===== config.mk =====
export PLATFORM = ihp-sg13g2
export DESIGN_NAME = dm_access_unit
export DESIGN_NICKNAME = d
export VERILOG_FILES = /design/src/rtl/dm_access_pkg.sv /design/src/rtl/dm_lane_align.sv /design/src/rtl/dm_access_unit.sv
export SDC_FILE = /design/constraint.sdc
export NUM_CORES = 1
export LEC_CHECK = 0
export BUFFER_PORTS_ARGS = -buffer_cell sg13g2_buf_2
export CORE_UTILIZATION = 47
export DETAILED_ROUTE_END_ITERATION = 8
export PLACE_DENSITY = 0.86
export SYNTH_ARGS = -nofsm -noshare
export SYNTH_HDL_FRONTEND = slang
export SYNTH_SLANG_ARGS = --single-unit

===== constraint.sdc =====
create_clock -name clk -period 2 [get_ports clk]
set_input_delay 0.2 -clock clk [delete_from_list [all_inputs] [get_ports clk]]
set_output_delay 0.2 -clock clk [all_outputs]
set_load 0.01 [all_outputs]

===== src/rtl/dm_access_pkg.sv =====
// Shared definitions for the MEM-stage data-memory access unit:
// FSM state encodings, access-size codes, lane widths and the
// alignment helpers used by the top-level request decode.
package dm_access_pkg;

   // FSM state encodings
   localparam logic [2:0] ST_IDLE = 3'd0;
   localparam logic [2:0] ST_RD   = 3'd1;
   localparam logic [2:0] ST_CAP  = 3'd2;
   localparam logic [2:0] ST_WR   = 3'd3;
   localparam logic [2:0] ST_DONE = 3'd4;

   // Access sizes; code 3 behaves as a word everywhere
   localparam logic [1:0] SZ_BYTE = 2'd0;
   localparam logic [1:0] SZ_HALF = 2'd1;
   localparam logic [1:0] SZ_WORD = 2'd2;

   // Lane widths
   localparam int BYTE_W = 8;
   localparam int HALF_W = 16;

   // True when the byte offset is not a multiple of the access size
   function automatic logic is_misaligned(input logic [1:0] size, input logic [1:0] off);
      case (size)
         SZ_BYTE: return 1'b0;
         SZ_HALF: return off[0];
         default: return (off != 2'b00);
      endcase
   endfunction

   // Clears the offset bits below the access size
   function automatic logic [1:0] force_align(input logic [1:0] size, input logic [1:0] off);
      case (size)
         SZ_BYTE: return off;
         SZ_HALF: return {off[1], 1'b0};
         default: return 2'b00;
      endcase
   endfunction

endpackage


===== src/rtl/dm_lane_align.sv =====
// Combinational byte-lane steering for the access unit (little-endian).
// ld_result: lane of rd_word selected by offset/size, zero- or sign-extended.
// st_merged: rd_word with the low byte/half of st_data placed in its lane;
//            a word store simply passes st_data through.
module dm_lane_align
   import dm_access_pkg::*;
(
   input  logic [31:0] rd_word,
   input  logic [31:0] st_data,
   input  logic [1:0]  offset,
   input  logic [1:0]  size,
   input  logic        sign,
   output logic [31:0] ld_result,
   output logic [31:0] st_merged
);

   function automatic logic [31:0] load_extract(input logic [31:0] word, input logic [1:0] off,
                                                input logic [1:0] sz, input logic sgn);
      logic [BYTE_W-1:0] b;
      logic [HALF_W-1:0] h;
      logic [31:0]       r;
      b = word[{off, 3'b000} +: BYTE_W];
      h = off[1] ? word[31:16] : word[15:0];
      case (sz)
         SZ_BYTE: r = {{(32-BYTE_W){sgn & b[BYTE_W-1]}}, b};
         SZ_HALF: r = {{(32-HALF_W){sgn & h[HALF_W-1]}}, h};
         default: r = word;
      endcase
      return r;
   endfunction

   function automatic logic [31:0] store_merge(input logic [31:0] old_word, input logic [31:0] new_data,
                                               input logic [1:0] off, input logic [1:0] sz);
      logic [31:0] r;
      r = old_word;
      case (sz)
         SZ_BYTE: r[{off, 3'b000} +: BYTE_W] = new_data[BYTE_W-1:0];
         SZ_HALF: begin
            if (off[1]) r[31:16] = new_data[HALF_W-1:0];
            else        r[15:0]  = new_data[HALF_W-1:0];
         end
         default: r = new_data;
      endcase
      return r;
   endfunction

   // Both lane paths are pure decode of the inputs
   always_comb begin
      ld_result = load_extract(rd_word, offset, size, sign);
      st_merged = store_merge(rd_word, st_data, offset, size);
   end

endmodule


===== src/rtl/dm_access_unit.sv =====
// MEM-stage initiator for the single-port data memory. One request in
// flight; sub-word stores run read-modify-write. Read and write strobes
// are decoded from distinct states so they can never overlap.
// Handshake: a request is taken at the rising edge where req_valid and
// req_ready are both high; req_ready is high only in IDLE. resp_valid is a
// one-cycle pulse in DONE and qualifies resp_err; resp_rdata holds the
// load result (0 for stores and errors).
// Build option: DM_ACCESS_MISALIGN_CHK_EN enables misalignment detection
// with an error response; without it the access is force-aligned.
module dm_access_unit
   import dm_access_pkg::*;
#(
   parameter int DM_ADDR_W = 16,
   parameter int DATA_W    = 32
) (
   input  logic                 clk,
   input  logic                 rst,
   input  logic                 req_valid,
   output logic                 req_ready,
   input  logic                 req_we,
   input  logic [1:0]           req_size,
   input  logic                 req_sign,
   input  logic [31:0]          req_addr,
   input  logic [DATA_W-1:0]    req_wdata,
   output logic                 resp_valid,
   output logic [DATA_W-1:0]    resp_rdata,
   output logic                 resp_err,
   output logic                 DM_read,
   output logic                 DM_write,
   output logic [DM_ADDR_W-1:0] DM_addr,
   output logic [DATA_W-1:0]    DM_in,
   input  logic [DATA_W-1:0]    DM_out
);

   logic [2:0]           state_q, state_d;
   logic [DM_ADDR_W+1:0] addr_q, addr_d;
   logic [1:0]           size_q, size_d;
   logic                 sign_q, sign_d;
   logic                 we_q, we_d;
   logic [DATA_W-1:0]    wbuf_q, wbuf_d;
   logic [DATA_W-1:0]    rdata_q, rdata_d;
   logic                 err_q, err_d;

   logic                 req_mis;
   logic [1:0]           req_off;
   logic [DATA_W-1:0]    ld_result, st_merged;
   logic                 unused_addr_hi;

   assign unused_addr_hi = ^req_addr[31:DM_ADDR_W+2];

`ifdef DM_ACCESS_MISALIGN_CHK_EN
   assign req_mis = is_misaligned(req_size, req_addr[1:0]);
   assign req_off = req_addr[1:0];
`else
   assign req_mis = 1'b0;
   assign req_off = force_align(req_size, req_addr[1:0]);
`endif

   dm_lane_align u_lane_align (
      .rd_word   (DM_out),
      .st_data   (wbuf_q),
      .offset    (addr_q[1:0]),
      .size      (size_q),
      .sign      (sign_q),
      .ld_result (ld_result),
      .st_merged (st_merged)
   );

   // Next-state and datapath-register update for the access sequence
   always_comb begin
      state_d = state_q;
      addr_d  = addr_q;
      size_d  = size_q;
      sign_d  = sign_q;
      we_d    = we_q;
      wbuf_d  = wbuf_q;
      rdata_d = rdata_q;
      err_d   = err_q;
      case (state_q)
         ST_IDLE: begin
            if (req_valid) begin
               addr_d  = {req_addr[DM_ADDR_W+1:2], req_off};
               size_d  = req_size;
               sign_d  = req_sign;
               we_d    = req_we;
               wbuf_d  = req_wdata;
               rdata_d = '0;
               err_d   = req_mis;
               if (req_mis)
                  state_d = ST_DONE;
               else if (!req_we || req_size == SZ_BYTE || req_size == SZ_HALF)
                  state_d = ST_RD;
               else
                  state_d = ST_WR;
            end
         end
         ST_RD:   state_d = ST_CAP;
         ST_CAP: begin
            // DM_out is valid here: finish a load or build the RMW word
            if (we_q) begin
               wbuf_d  = st_merged;
               state_d = ST_WR;
            end else begin
               rdata_d = ld_result;
               state_d = ST_DONE;
            end
         end
         ST_WR:   state_d = ST_DONE;
         ST_DONE: state_d = ST_IDLE;
         default: state_d = ST_IDLE;
      endcase
   end

   // State and request registers; reset aborts any access in progress
   always_ff @(posedge clk or posedge rst) begin
      if (rst) begin
         state_q <= ST_IDLE;
         addr_q  <= '0;
         size_q  <= SZ_BYTE;
         sign_q  <= 1'b0;
         we_q    <= 1'b0;
         wbuf_q  <= '0;
         rdata_q <= '0;
         err_q   <= 1'b0;
      end else begin
         state_q <= state_d;
         addr_q  <= addr_d;
         size_q  <= size_d;
         sign_q  <= sign_d;
         we_q    <= we_d;
         wbuf_q  <= wbuf_d;
         rdata_q <= rdata_d;
         err_q   <= err_d;
      end
   end

   // Outputs decoded from the registered state
   always_comb begin
      req_ready  = (state_q == ST_IDLE);
      resp_valid = (state_q == ST_DONE);
      resp_err   = err_q & (state_q == ST_DONE);
      resp_rdata = rdata_q;
      DM_read    = (state_q == ST_RD);
      DM_write   = (state_q == ST_WR);
      DM_addr    = addr_q[DM_ADDR_W+1:2];
      DM_in      = (state_q == ST_WR) ? wbuf_q : '0;
   end

   a_no_rd_wr_overlap: assert property (@(posedge clk) disable iff (rst) !(DM_read && DM_write));

endmodule


# Yosys cells after proc, flatten, opt, wreduce, memory -nomap -nowiden
# Cells that the tools add are included.
[totals] reg_bits=89 ramBits=0 latchBits=0 rom_bits=0 n_memories=0
[classes] add_sub_neg=1 n_mux=18 div_mod_pow=0 n_mul=0 n_reduce_logical=11 order_cmp=0 n_eq_ne=11 bitwise_logic=2 shifts=3
[op_table] operator="32-bit case mux with 2 select lines" count=4
[op_table] operator="32-bit 2-to-1 mux" count=5
[op_table] operator="16-bit 2-to-1 mux" count=3
[op_table] operator="32-bit bitwise mux" count=1
[op_table] operator="8-bit by 7-bit variable shift with 32-bit output, first input constant" count=1
[op_table] operator="32-bit by 6-bit indexed part select with 8-bit output" count=1
[op_table] operator="8-bit by 7-bit indexed part select with 32-bit output" count=1
[op_table] operator="3-bit case mux with 4 select lines" count=1
[op_table] operator="5-bit negation with 7-bit output" count=1
[op_table] operator="3-bit by 2-bit == test with 1-bit output, second input constant" count=2
[op_table] operator="3-bit 2-to-1 mux" count=2
[op_table] operator="2-bit != test, second input constant" count=3
[op_table] operator="5-bit AND reduction" count=1
[op_table] operator="2-bit by 1-bit == test with 1-bit output, second input constant" count=2
[op_table] operator="2-bit logical NOT" count=2
[op_table] operator="2-bit case mux with 2 select lines" count=1
[op_table] operator="4-bit AND reduction" count=1
[op_table] operator="3-bit by 1-bit == test with 1-bit output, second input constant" count=1
[op_table] operator="3-bit == test, second input constant" count=1
[op_table] operator="3-bit logical NOT" count=1
[op_table] operator="3-bit by 1-bit != test with 1-bit output, second input constant" count=1
[op_table] operator="3-bit != test, second input constant" count=1
[op_table] operator="3-bit AND reduction" count=1
[op_table] operator="1-bit AND" count=2
[op_table] operator="5 further kinds" count=6

# Depth between registers and ports, before layout
# Gate-level depths: netlist of the first run.
[logic_depth] ltp_word=6 ltp_mapped=9 ltp_nobuf=6

# By module
# Synthesis of the first run repeated with hierarchy kept, for this count alone.
[unflattened] cells_unflattened=559 hier_area_um2=9821.9
[modules_own_cells] mod="dm_access_unit" n_inst=1 area_per_inst_um2=7689.4 cells_per_inst=369
[modules_own_cells] mod="dm_lane_align" n_inst=1 area_per_inst_um2=2132.5 cells_per_inst=190

# Worst setup path after synthesis of the first run
# Ideal clock, no wire load.
[synth_timing] kind="register to register" from="reg size_q[1]" to="reg wbuf_q[10]" required_ns=1.878 period_less_slack_ns=1.083 setup_ns=0.122 arrival_time_ns=0.961 path_stages_with_launch=9 path_slack_ns=0.917 cell_sequence="dfrbpq_1 buf_8 nand2b_1 buf_8 nand3_1 buf_4 mux2_1 mux2_1 mux2_1"
[synth_between] elab_chain_cells=4 word_cells_on_any_way=8 cone_classes="eq/ne (3); mux (3); reduce/logical (2)"
[synth_rtl] item="from (decl)" line_no="dm_access_unit.sv:37" source="logic [1:0] size_q, size_d;"
[synth_rtl] item="from (signal assigned)" line_no="dm_access_unit.sv:128" source="size_q <= size_d;"
[synth_rtl] item="2-bit by 1-bit == test with 1-bit output / 2-bit logical NOT (equally long branches)" line_no="dm_lane_align.sv:36" source="case (sz)"
[synth_rtl] item="32-bit case mux with 2 select lines" line_no="dm_lane_align.sv:36"
[synth_rtl] item="32-bit 2-to-1 mux" line_no="dm_access_unit.sv:100" source="if (we_q) begin"
[synth_rtl] item="32-bit case mux with 2 select lines" line_no="dm_access_unit.sv:79" source="case (state_q)"
[synth_rtl] item="to (signal assigned)" line_no="dm_access_unit.sv:131" source="wbuf_q <= wbuf_d;"
[synth_rtl] item="to (decl)" line_no="dm_access_unit.sv:40" source="logic [DATA_W-1:0] wbuf_q, wbuf_d;"
# Parallel ways exist; a longest one is shown, timed or not. The select of a mux whose other input is x is not followed.
# A chain may end at the register's enable or synchronous reset.

# Final worst setup path of the first run
[layout_timing] from="reg state_q[1]" to="reg rdata_q[24] (netlist: resp_rdata[24])"
[layout_between] elab_chain_cells=3 word_cells_on_any_way=7 cone_classes="eq/ne (3); mux (1); reduce/logical (3)"
[layout_rtl] item="from (decl)" line_no="dm_access_unit.sv:35" source="logic [2:0] state_q, state_d;"
[layout_rtl] item="from (signal assigned)" line_no="dm_access_unit.sv:126" source="state_q <= state_d;"
[layout_rtl] item="3-bit by 2-bit == test with 1-bit output / 3-bit logical NOT (equally long branches)" line_no="dm_access_unit.sv:79"
[layout_rtl] item="2-bit != test (no line) / 2-bit nonzero test (equally long branches)"
[layout_rtl] item="3-bit AND reduction (no line)"
[layout_rtl] item="to (signal assigned)" line_no="dm_access_unit.sv:132" source="rdata_q <= rdata_d;"
[layout_rtl] item="to (decl)" line_no="dm_access_unit.sv:41" source="logic [DATA_W-1:0] rdata_q, rdata_d;"
# Parallel ways exist; a longest one is shown, timed or not.

==> qor_table.md, run 1 <==
| Result | This run | Unit |
| --- | --- | --- |
| Outcome | complete, but fails checks | - |
| Violated checks | max-fanout violations | - |
| Fraction of final layout cells sized beyond drive strength 1 | 26.13 | % |
| Number of routed nets with antenna violations | 0 | - |
| Largest net degree at the start of global routing | 17 | - |
| Number of optimization iterations in the first detailed-route pass | 5 | - |
| Relative contribution of sequential cells to total power | 45.8 | % |
| Post-detail-place hpwl | 19.90 | mm |
| Antenna Cells | 0 | - |
| Cell Pwr Density | 742.6 | mW/mm^2 |
| Core area | 0.01907 | sq mm |
| Switching Share | 29.04 | % |
| Post-detailed-route wirelength per cell | 32.43 | um |
| Internal portion of total power | 6.019 | mW |
| Sequential area share after synthesis | 46.76 | % |
| Total routed wirelength | 24.32 | mm |
| Cells along the critical path | buf_1 -> nand2_1 -> nor2_2 -> nand3_1 -> buf_1 -> buf_1 -> nand3_1 | - |
| Pins Over Slew Limit | 0 | - |
| Number of buffers created by CTS | 17 | - |
| Top-Level Pins | 188 | - |
| Number of sinks handled by clock tree synthesis | 89 | - |
| Metal3 wirelength from detailed routing | 10.63 | mm |
| Largest area contributor in the synthesized netlist | sg13g2_dfrbpq_1 | - |
| Hold buffer count at CTS | 0 | - |
| Syn avg cell area | 16.68 | sq um |
| Ranking of synthesized cells by area | sg13g2_dfrbpq_1 (47%), sg13g2_mux2_1 (14%), sg13g2_o21ai_1 (4.9%) | - |
| Overall track demand over capacity in global routing | 10.43 | % |
| Clock Latency Late Sink | 0.30 | ns |
| Crit-path slowest cell | sg13g2_nand3_1 | - |
| Setup repair after global routing missed its margin | false | - |
| Fill cell total of the finished layout | 1001 | - |
| Post-route DRC violation count | 0 | - |
| Mapped Cells | 559 | - |
| Power share of the clock group | 20.9 | % |
| Via count normalized by instance count | 6.332 | - |
| Mapped cell area | 0.009326 | sq mm |
| Worst hold margin | 0.08936 | ns |
| Pin slew with the least headroom to its limit | 0.5641 | ns |
| Clock buffer depth | 2 | - |
| Arrival time at the worst endpoint | 1.78 | ns |
| Count of standard-cell rows | 36 | - |
| Initial standard-cell utilization of the core | 48.90 | % |
| Post-CTS resize count | 0 | - |
| Most used DFF post-synth | sg13g2_dfrbpq_1 | - |
| Port Buf Inserts | 172 | - |
| Total gr overflow | 0 | - |
| Leakage power | 559.6 | nW |
| Time the worst path needs with I/O delays and setup | 1.608 | ns |
| Maximum VDD drop | 12.89 | mV |
| Synth Net Count | 662 | - |
| CP Class | reg2reg | - |
| Setup bufs post-CTS | 0 | - |
| Worst min-delay path class | in2reg | - |
| Wire length on Metal4 | 1.169 | mm |
| Well tap count | 0 | - |
| Source of the worst hold timing path | req_addr[1] | - |
| Vias post-DR | 4749 | - |
| Max incr delay on CP | 0.28 | ns |
| Width of the chip | 175.9 | um |
| Number of maximum-capacitance violations | 0 | - |
| Total die area | 0.03093 | sq mm |
| Layout Cells excl Fill | 750 | - |
| Reg area | 0.004360 | sq mm |
| Wire length on Metal2 | 12.48 | mm |
| Rel. slew slack | 77.50 | % |
| Fraction of power consumed by combinational cells | 33.3 | % |
| Final hold vios | 0 | - |
| Switching power | 2.463 | mW |
| Distinct cells, synth | 28 | - |
| Initial antenna violation count | 0 | - |
| Crit-path most repeated cell | sg13g2_buf_1 | - |
| Startpoint of the worst register-to-register path | state_q[1] | - |
| First-pass GRT wire length | 35.99 | mm |
| Via count of the first global-routing pass | 4843 | - |
| Kind of start point of the critical path | flip-flop | - |
| Number of max-fanout violations in the final report | 1 | - |
| Tcrit/Tclk final | 80.40 | % |
| Fmax achieved | 621.9 | MHz |
| Number of DRC markers in iteration 0 | 277 | - |
| Final Skew | 0.006129 | ns |
| TritonCTS clock tree | done | - |
| Final layout net count | 848 | - |
| Worst setup path startpoint | state_q[1] | - |
| Area growth, synth to finish | 22.49 | % |
| Worst Path Max Fanout | 7 | - |
| Post-placement cell count | 726 | - |
| Worst-path clk slew | 0.03 | ns |
| Fraction of synthesized cell area taken by the top area cell type | 46.76 | % |
| Synthesis Warnings | 1 | - |
| Root buffer cell | sg13g2_buf_8 | - |
| Finish-stage setup viols | 0 | - |
| Chip height | 175.9 | um |
| Power after layout | 8.483 | mW |
| Post-route setup TNS | 0 | ns |
| Kind of capture point of the worst setup path | flip-flop | - |
| CTS HTree Levels | 4 | - |
| Placer Congestion | 0.5914 | - |
| Number of synthesized register bits | 89 | - |
| Area of combinational cells with multiple inputs | 0.004151 | sq mm |
| Req. time, crit path | 2.17 | ns |
-- final timing paths --
kind / to / slack, ns / depth (start not counted)
hold / removal: addr_q[1] / 0.09 / 3
max in group asynchronous: wbuf_q[17] / 1.22 / 4
setup reg to reg: resp_rdata[24] / 0.39 / 7
min in group asynchronous: addr_q[4] / 0.23 / 2
hold reg to reg: wbuf_q[22] / 0.29 / 2
setup / recovery: resp_rdata[24] / 0.39 / 7
-- critical path, delay by kind of cell, from the launching register on --
family,cells,cell delay (ns)
buffers and inverters,3,0.47
flip-flops,1,0.24
AND/OR/NAND/NOR,4,0.77
-- area by class of cell --
class | count | share of cell area (%)
Inverter | 22 | 1.048
Sequential cell | 89 | 38.17
Multi-Input combinational cell | 382 | 36.34
Timing Repair Buffer | 232 | 17.49
Clock inverter | 7 | 0.3335
Clock buffer | 17 | 6.560
Tie cell | 1 | 0.06353
-- synthesized netlist by cell type, drive strengths merged, types with 2 or more instances --
cell    count
mux2       73
a21oi      36
nor2       35
mux4        2
buf        65
nor3        2
nor2b      11
nand3      45
nand3b      2
nand2      47
or2         3
a21o        9
o21ai      50
nand2b      6
a22oi      22
dfrbpq     89
inv        22
and2       36
-- metal layers --
layer   part of all wire (%)  vias to the layer above  global-route usage [%]
Metal5                  0.18                        -                       0
Metal1                     -                     2349                       -
Metal4                   4.8                        6                  0.2776
Metal3                    44                      195                   16.01
Metal2                    51                     2199                   26.64
-- metrics by stage --
stage	utilization [%]	area, sq um	setup WS, ns
6_report	59.89	11420	0.3919
5_1_grt	59.89	11420	0.2606
4_1_cts	59.89	11420	0.4002
3_5_place_dp	55.76	10640	0.4624
3_3_place_gp	55.76	10640	0.5584
2_1_floorplan	-	9326	0.05401
-- power groups by stage --
stage	clock (mW)	sequential [mW]	combinational (mW)
6_report	1.77	3.89	2.82
3_3_place_gp	0	3.87	2.67
3_5_place_dp	0	3.90	2.78
4_1_cts	1.79	3.89	2.80
5_1_grt	1.85	3.95	3.06
2_1_floorplan	0	3.77	2.15
-- cell usage in the layout (no fill, tap or decap), drive strengths merged, types with 2 or more instances in the layout --
cell type / instances
a21o: 9
a21oi: 36
a22oi: 22
and2: 36
buf: 249
dfrbpq: 89
inv: 29
mux2: 73
mux4: 2
nand2: 47
nand2b: 6
nand3: 45
nand3b: 2
nor2: 35
nor2b: 11
nor3: 2
o21ai: 50
or2: 3
-- logic make-up (layout without fill, tap and decap cells) --
kind of cell	count (synthesis)	in the layout	synth area share, %
buf+inv	87	278	8.658
other cells	1	1	0.07783
compound gates	118	118	12.37
mux	75	75	15.02
simple gates	189	189	17.12
flops	89	89	46.76
-- flip-flops by register name, indices dropped and copies added (netlist names) --
signal	cells
size_q	2
wbuf_q	32
state_q	3
sign_q	1
addr_q	18
we_q	1
resp_rdata	32
Note: power is estimated with default switching activity, not from simulation.
==> run 2: changes to the inputs <==
Settings changed: CORE_UTILIZATION 47 to 52, PLACE_DENSITY 0.86 to 0.9.
Clock period 2 ns to 1.5 ns, I/O delays scaled along.
==> run 2 against run 1 <==
The flow still finishes with violations (max-fanout violations). Critical endpoint is now DM_in[6]. Register-to-register slack lost 0.26 ns. Final area grew 0.91%. Sequential cell count is the same. Via count up 3.3%. Worst hold slack got worse by 0.075 ns. Total power increased by 23%. Critical path depth shrank 1. Setup slack lost 0.29 ns. First-iteration DRC count down 4.0%. Count of clock-buffer cells in the layout unchanged. Largest cell class unchanged. Combinational power increased by 36%.
==> qor_table.md, run 2 (synthesis results as in run 1) <==
| Result | This run | Unit |
| --- | --- | --- |
| Dominant delay contributor by cell family on the critical path | simple AND/OR/NAND/NOR gates | - |
| Internal reg-to-reg setup slack | 0.13 | ns |
| Final hold vios | 0 | - |
| Tcrit/Tclk final | 93.40 | % |
| Total die area | 0.02853 | sq mm |
| Post-route DRC violation count | 0 | - |
| Area growth, synth to finish | 23.60 | % |
| Worst hold margin | 0.01399 | ns |
| Fraction of final layout cells sized beyond drive strength 1 | 25.96 | % |
| Final Skew | 0.008512 | ns |
| Count of standard-cell rows | 35 | - |
| Width of the chip | 168.9 | um |
| CP Class | reg2out | - |
| Max incr delay on CP | 0.23 | ns |
| Post-placement cell count | 736 | - |
| Overall track demand over capacity in global routing | 10.94 | % |
| Pin slew with the least headroom to its limit | 0.4580 | ns |
| Fmax achieved | 713.8 | MHz |
| Worst-path clk slew | 0.04 | ns |
| First-pass GRT wire length | 34.73 | mm |
| TritonCTS clock tree | done | - |
| Root buffer cell | sg13g2_buf_4 | - |
| Commonest cells after routing, fill and taps aside | sg13g2_buf_2 (176), sg13g2_dfrbpq_1 (89), sg13g2_mux2_1 (73), sg13g2_buf_1 (65), sg13g2_o21ai_1 (50) | - |
| Cell Pwr Density | 904.7 | mW/mm^2 |
| Clock buffer depth | 2 | - |
| Post-detail-place hpwl | 19.13 | mm |
| Clock Latency Late Sink | 0.34 | ns |
| Leading cell type in the layout, fill and taps excluded | sg13g2_buf_2 | - |
| Kind of start point of the critical path | flip-flop | - |
| Pins Over Slew Limit | 0 | - |
| Number of routed nets with antenna violations | 0 | - |
| Time the worst path needs with I/O delays and setup | 1.401 | ns |
| Setup bufs post-CTS | 0 | - |
| Fin util | 65.29 | % |
| Final critical-path setup slack | 0.09900 | ns |
| Initial standard-cell utilization of the core | 52.83 | % |
| Chip height | 168.9 | um |
| Worst Path Max Fanout | 8 | - |
| Cells along the critical path | nor2b_2 -> and2_2 -> buf_8 -> buf_1 -> and2_1 -> buf_2 | - |
| CTS HTree Levels | 4 | - |
| Vias post-DR | 4907 | - |
| Port Buf Inserts | 172 | - |
| Post-detailed-route wirelength per cell | 30.18 | um |
| Violated checks | max-fanout violations | - |
| Maximum VDD drop | 14.57 | mV |
| Power after layout | 10.43 | mW |
| Initial antenna violation count | 0 | - |
| Antenna Cells | 0 | - |
| Worst-case setup slack after placement | 0.1610 | ns |
| Top-Level Pins | 188 | - |
| Core area | 0.01765 | sq mm |
| Number of buffers created by CTS | 17 | - |
| Number of sinks handled by clock tree synthesis | 89 | - |
| Finish-stage setup viols | 0 | - |
| Leakage power | 469.4 | nW |
| Rel. slew slack | 81.73 | % |
| Worst min-delay path class | in2reg | - |
| Outcome | complete, but fails checks | - |
| Largest net degree at the start of global routing | 17 | - |
| Final layout net count | 880 | - |
| Number of DRC markers in iteration 0 | 266 | - |
| Req. time, crit path | 1.35 | ns |
| Kind of capture point of the worst setup path | primary output | - |
| Via count normalized by instance count | 6.275 | - |
| WP buf/inv | 3 | - |
| Total gr overflow | 0 | - |
| Via count of the first global-routing pass | 4729 | - |
| Placer Congestion | 0.5658 | - |
| Crit-path slowest cell | sg13g2_dfrbpq_1 | - |
| Arrival time at the worst endpoint | 1.25 | ns |
| Fill cell total of the finished layout | 863 | - |
| Number of optimization iterations in the first detailed-route pass | 4 | - |
| Total routed wirelength | 23.60 | mm |
| Layout Cells excl Fill | 782 | - |
| Number of maximum-capacitance violations | 0 | - |
| Number of max-fanout violations in the final report | 1 | - |
| Well tap count | 0 | - |
-- run 2: cell count changes in the layout (fill, tap and decap cells not counted), sizes merged --
cell / change
buf: +10
dlygate4sd3: +22
-- run 2: per-layer routing --
layer	up-vias	wire (um)	global-route usage, %
Metal2	2292	12250	28.70
Metal3	199	10160	16.33
Metal5	-	6	0
Metal4	2	1181	0.1763
Metal1	2414	-	-
-- run 2: path summary, 6_finish.rpt --
check | startpoint | to | cells after the start
worst max-delay path | state_q[0] | DM_in[6] | 6
max in group asynchronous | rst | wbuf_q[20] | 4
worst min-delay path | req_addr[2] | addr_q[2] | 2
worst min register to register | resp_rdata[2] | resp_rdata[2] | 2
worst max register to register | size_q[1] | wbuf_q[8] | 5
min in group asynchronous | rst | resp_rdata[4] | 2
-- run 2: stage by stage --
step / setup TNS (ns) / cell area (sq um)
final: 0 / 11530
after global routing: -0.003405 / 11530
after CTS: 0 / 11370
after global placement: 0 / 10730
after floorplan: 0 / 9328
after detailed placement: 0 / 10730
-- run 2: timing repair --
action / CTS / global route
resized for setup: 0 / 2
hold buffers: 13 / 9
setup endpoints to repair: 0 / 24
hold endpoints to repair: 13 / 9
-- run 2: area by class of cell --
cell class / instances / area (sq um) / share of cell area [%]
Clock buffer: 17 / 391.9 / 3.400
Clock inverter: 7 / 38.10 / 0.3306
Inverter: 22 / 121.6 / 1.055
Multi-Input combinational cell: 382 / 4157 / 36.06
Sequential cell: 89 / 4360 / 37.82
Tie cell: 1 / 7.258 / 0.06296
Timing Repair Buffer: 264 / 2451 / 21.27
-- run 2: worst register-to-register path, stage delays in order (launching register included) --
cell and delay (ns):
sg13g2_dfrbpq_1 0.23, sg13g2_nand2b_1 0.13, sg13g2_nand3_1 0.40, sg13g2_mux2_1 0.24, sg13g2_mux2_1 0.13, sg13g2_mux2_1 0.11
-- run 2: power breakdown --
group	switching, mW	internal (mW)
Sequential	0.522	4.66
Clock	0.603	0.819
Combinational	2.00	1.83
==> run 3: changes to the inputs <==
Settings changed: CORE_MARGIN set to 20.
==> run 3 against run 2 <==
The flow still finishes with violations (max-fanout violations). Utilization is 1.8 points higher. Die area is 6.0% higher. Final area is 0.11% lower. Worst hold slack better by 0.015 ns. Global-route usage is 0.27 points lower. Total power is 0.45% higher. Critical endpoint is now wbuf_q[14]. Largest power group unchanged.
==> qor_table.md, run 3 (synthesis results as in run 1) <==
| Result | This run | Unit |
| --- | --- | --- |
| Worst-path clk slew | 0.04 | ns |
| Worst-case setup slack after placement | 0.1383 | ns |
| Post-detail-place hpwl | 19.90 | mm |
| Post-detailed-route wirelength per cell | 31.18 | um |
| Maximum VDD drop | 7.162 | mV |
| Clock buffer depth | 2 | - |
| Total gr overflow | 0 | - |
| Kind of capture point of the worst setup path | flip-flop | - |
| Internal portion of total power | 7.308 | mW |
| Relative contribution of sequential cells to total power | 49.3 | % |
| Largest net degree at the start of global routing | 17 | - |
| Rel. slew slack | 80.76 | % |
| Post-route DRC violation count | 0 | - |
| Number of maximum-capacitance violations | 0 | - |
| Worst Path Max Fanout | 8 | - |
| Switching Share | 30.23 | % |
| Final hold vios | 0 | - |
| Time the worst path needs with I/O delays and setup | 1.407 | ns |
| Dominant delay contributor by cell family on the critical path | multiplexers | - |
| Final layout net count | 880 | - |
| Number of sinks handled by clock tree synthesis | 89 | - |
| Number of routed nets with antenna violations | 0 | - |
| Initial antenna violation count | 0 | - |
| Post-route setup TNS | 0 | ns |
| Via count normalized by instance count | 6.280 | - |
| Switching power | 3.167 | mW |
| Kind of start point of the critical path | flip-flop | - |
| Pin slew with the least headroom to its limit | 0.4823 | ns |
| Number of optimization iterations in the first detailed-route pass | 5 | - |
| Via count of the first global-routing pass | 4826 | - |
| Cells along the critical path | inv_1 -> nand3_1 -> mux2_1 -> mux2_1 -> mux2_1 | - |
| Total routed wirelength | 24.38 | mm |
| Vias post-DR | 4911 | - |
| Well tap count | 0 | - |
| Port Buf Inserts | 172 | - |
| Commonest cells after routing, fill and taps aside | sg13g2_buf_2 (178), sg13g2_dfrbpq_1 (88), sg13g2_mux2_1 (73), sg13g2_buf_1 (65), sg13g2_o21ai_1 (50) | - |
| Placer Congestion | 0.6124 | - |
| Core area | 0.01715 | sq mm |
| Area growth, synth to finish | 23.46 | % |
| Leading cell type in the layout, fill and taps excluded | sg13g2_buf_2 | - |
| Chip height | 173.9 | um |
| CP Class | reg2reg | - |
| Root buffer cell | sg13g2_buf_4 | - |
| Tcrit/Tclk final | 93.78 | % |
| Req. time, crit path | 1.72 | ns |
| Crit-path slowest cell | sg13g2_nand3_1 | - |
| Fraction of final layout cells sized beyond drive strength 1 | 26.34 | % |
| Finish-stage setup viols | 0 | - |
| Setup repair after global routing missed its margin | false | - |
| Overall track demand over capacity in global routing | 10.67 | % |
| Width of the chip | 173.9 | um |
| First-pass GRT wire length | 35.99 | mm |
| Fill cell total of the finished layout | 811 | - |
| Fmax achieved | 710.9 | MHz |
| Count of standard-cell rows | 34 | - |
| Number of DRC markers in iteration 0 | 424 | - |
| Crit-path most repeated cell | sg13g2_mux2_1 | - |
| Final Skew | 0.005161 | ns |
| Cell Pwr Density | 909.8 | mW/mm^2 |
| Pins Over Slew Limit | 0 | - |
| Number of buffers created by CTS | 17 | - |
| Max incr delay on CP | 0.43 | ns |
| WP buf/inv | 1 | - |
| Outcome | complete, but fails checks | - |
| Top-Level Pins | 188 | - |
| Total die area | 0.03025 | sq mm |
| Clock Latency Late Sink | 0.34 | ns |
| Power share of the clock group | 13.6 | % |
| Leakage power | 442.5 | nW |
| TritonCTS clock tree | done | - |
| Fin util | 67.14 | % |
| Worst min-delay path class | in2reg | - |
| Arrival time at the worst endpoint | 1.63 | ns |
| Internal reg-to-reg setup slack | 0.09 | ns |
| Violated checks | max-fanout violations | - |
| Fraction of power consumed by combinational cells | 37.0 | % |
| Final critical-path setup slack | 0.09332 | ns |
| Number of max-fanout violations in the final report | 1 | - |
| CTS HTree Levels | 4 | - |
| Antenna Cells | 0 | - |
| Initial standard-cell utilization of the core | 54.38 | % |
[run 3: changes by cell type in the layout (fill, tap and decap cells not counted), sizes merged]
cell	before	now
dlygate4sd3	22	20
buf	259	261
[run 3: path summary, 6_finish.rpt]
check                               from              to  cells past startpoint
min                        req_wdata[31]      wbuf_q[31]                      3
max                            addr_q[1]      wbuf_q[14]                      5
max reg2reg                    addr_q[1]      wbuf_q[14]                      5
min in group asynchronous            rst  resp_rdata[21]                      2
min reg2reg                   wbuf_q[17]      wbuf_q[17]                      2
max in group asynchronous            rst      wbuf_q[13]                      4
[run 3: stage by stage]
| stage | power [mW] | instance area [sq um] | std cells | hold WS (ns) |
|---|---|---|---|---|
| after global placement | 8.734 | 10710 | 735 | 0.2721 |
| after global routing | 10.98 | 11510 | 782 | 0.0003393 |
| after CTS | 10.42 | 11400 | 776 | 0.001639 |
| after detailed placement | 8.940 | 10710 | 735 | 0.2803 |
| final | 10.48 | 11510 | 782 | 0.02908 |
| after floorplan | 7.879 | 9328 | 559 | 0.2589 |
[run 3: cell type report]
type / count / area [sq um] / area share, %
Sequential cell: 89 / 4362 / 37.88
Multi-Input combinational cell: 382 / 4157 / 36.10
Timing Repair Buffer: 264 / 2437 / 21.16
Clock buffer: 17 / 391.9 / 3.404
Inverter: 22 / 121.6 / 1.056
Clock inverter: 7 / 38.10 / 0.3309
Tie cell: 1 / 7.258 / 0.06303
[run 3: what timing repair did]
item,in CTS,in global routing
setup buffers,2,1
resized for setup,3,5
setup endpoints to repair,19,19
endpoints found under the hold margin,15,6
hold buffers,15,5
[run 3: power by group through the flow]
stage                     Clock (mW)  Combinational, mW  Sequential [mW]
after floorplan                    0               2.87             5.01
after global placement             0               3.58             5.15
after detailed placement           0               3.74             5.20
after CTS                       1.44               3.81             5.17
after global routing            1.53               4.19             5.27
final                           1.43               3.88             5.17
[run 3: tightest hold or removal path: cells and delay by family]
family	cells	cell delay (ns)
AO/OA/AOI/OAI	2	0.11
buffers and inverters	1	0.06
[run 3: routing by layer]
| metal | routed length, um | global-route usage (%) | part of all wire (%) |
|---|---|---|---|
| Metal5 | 97 | 0 | 0.40 |
| Metal4 | 1308 | 0.3569 | 5.4 |
| Metal3 | 10250 | 16.09 | 42 |
| Metal2 | 12730 | 27.62 | 52 |
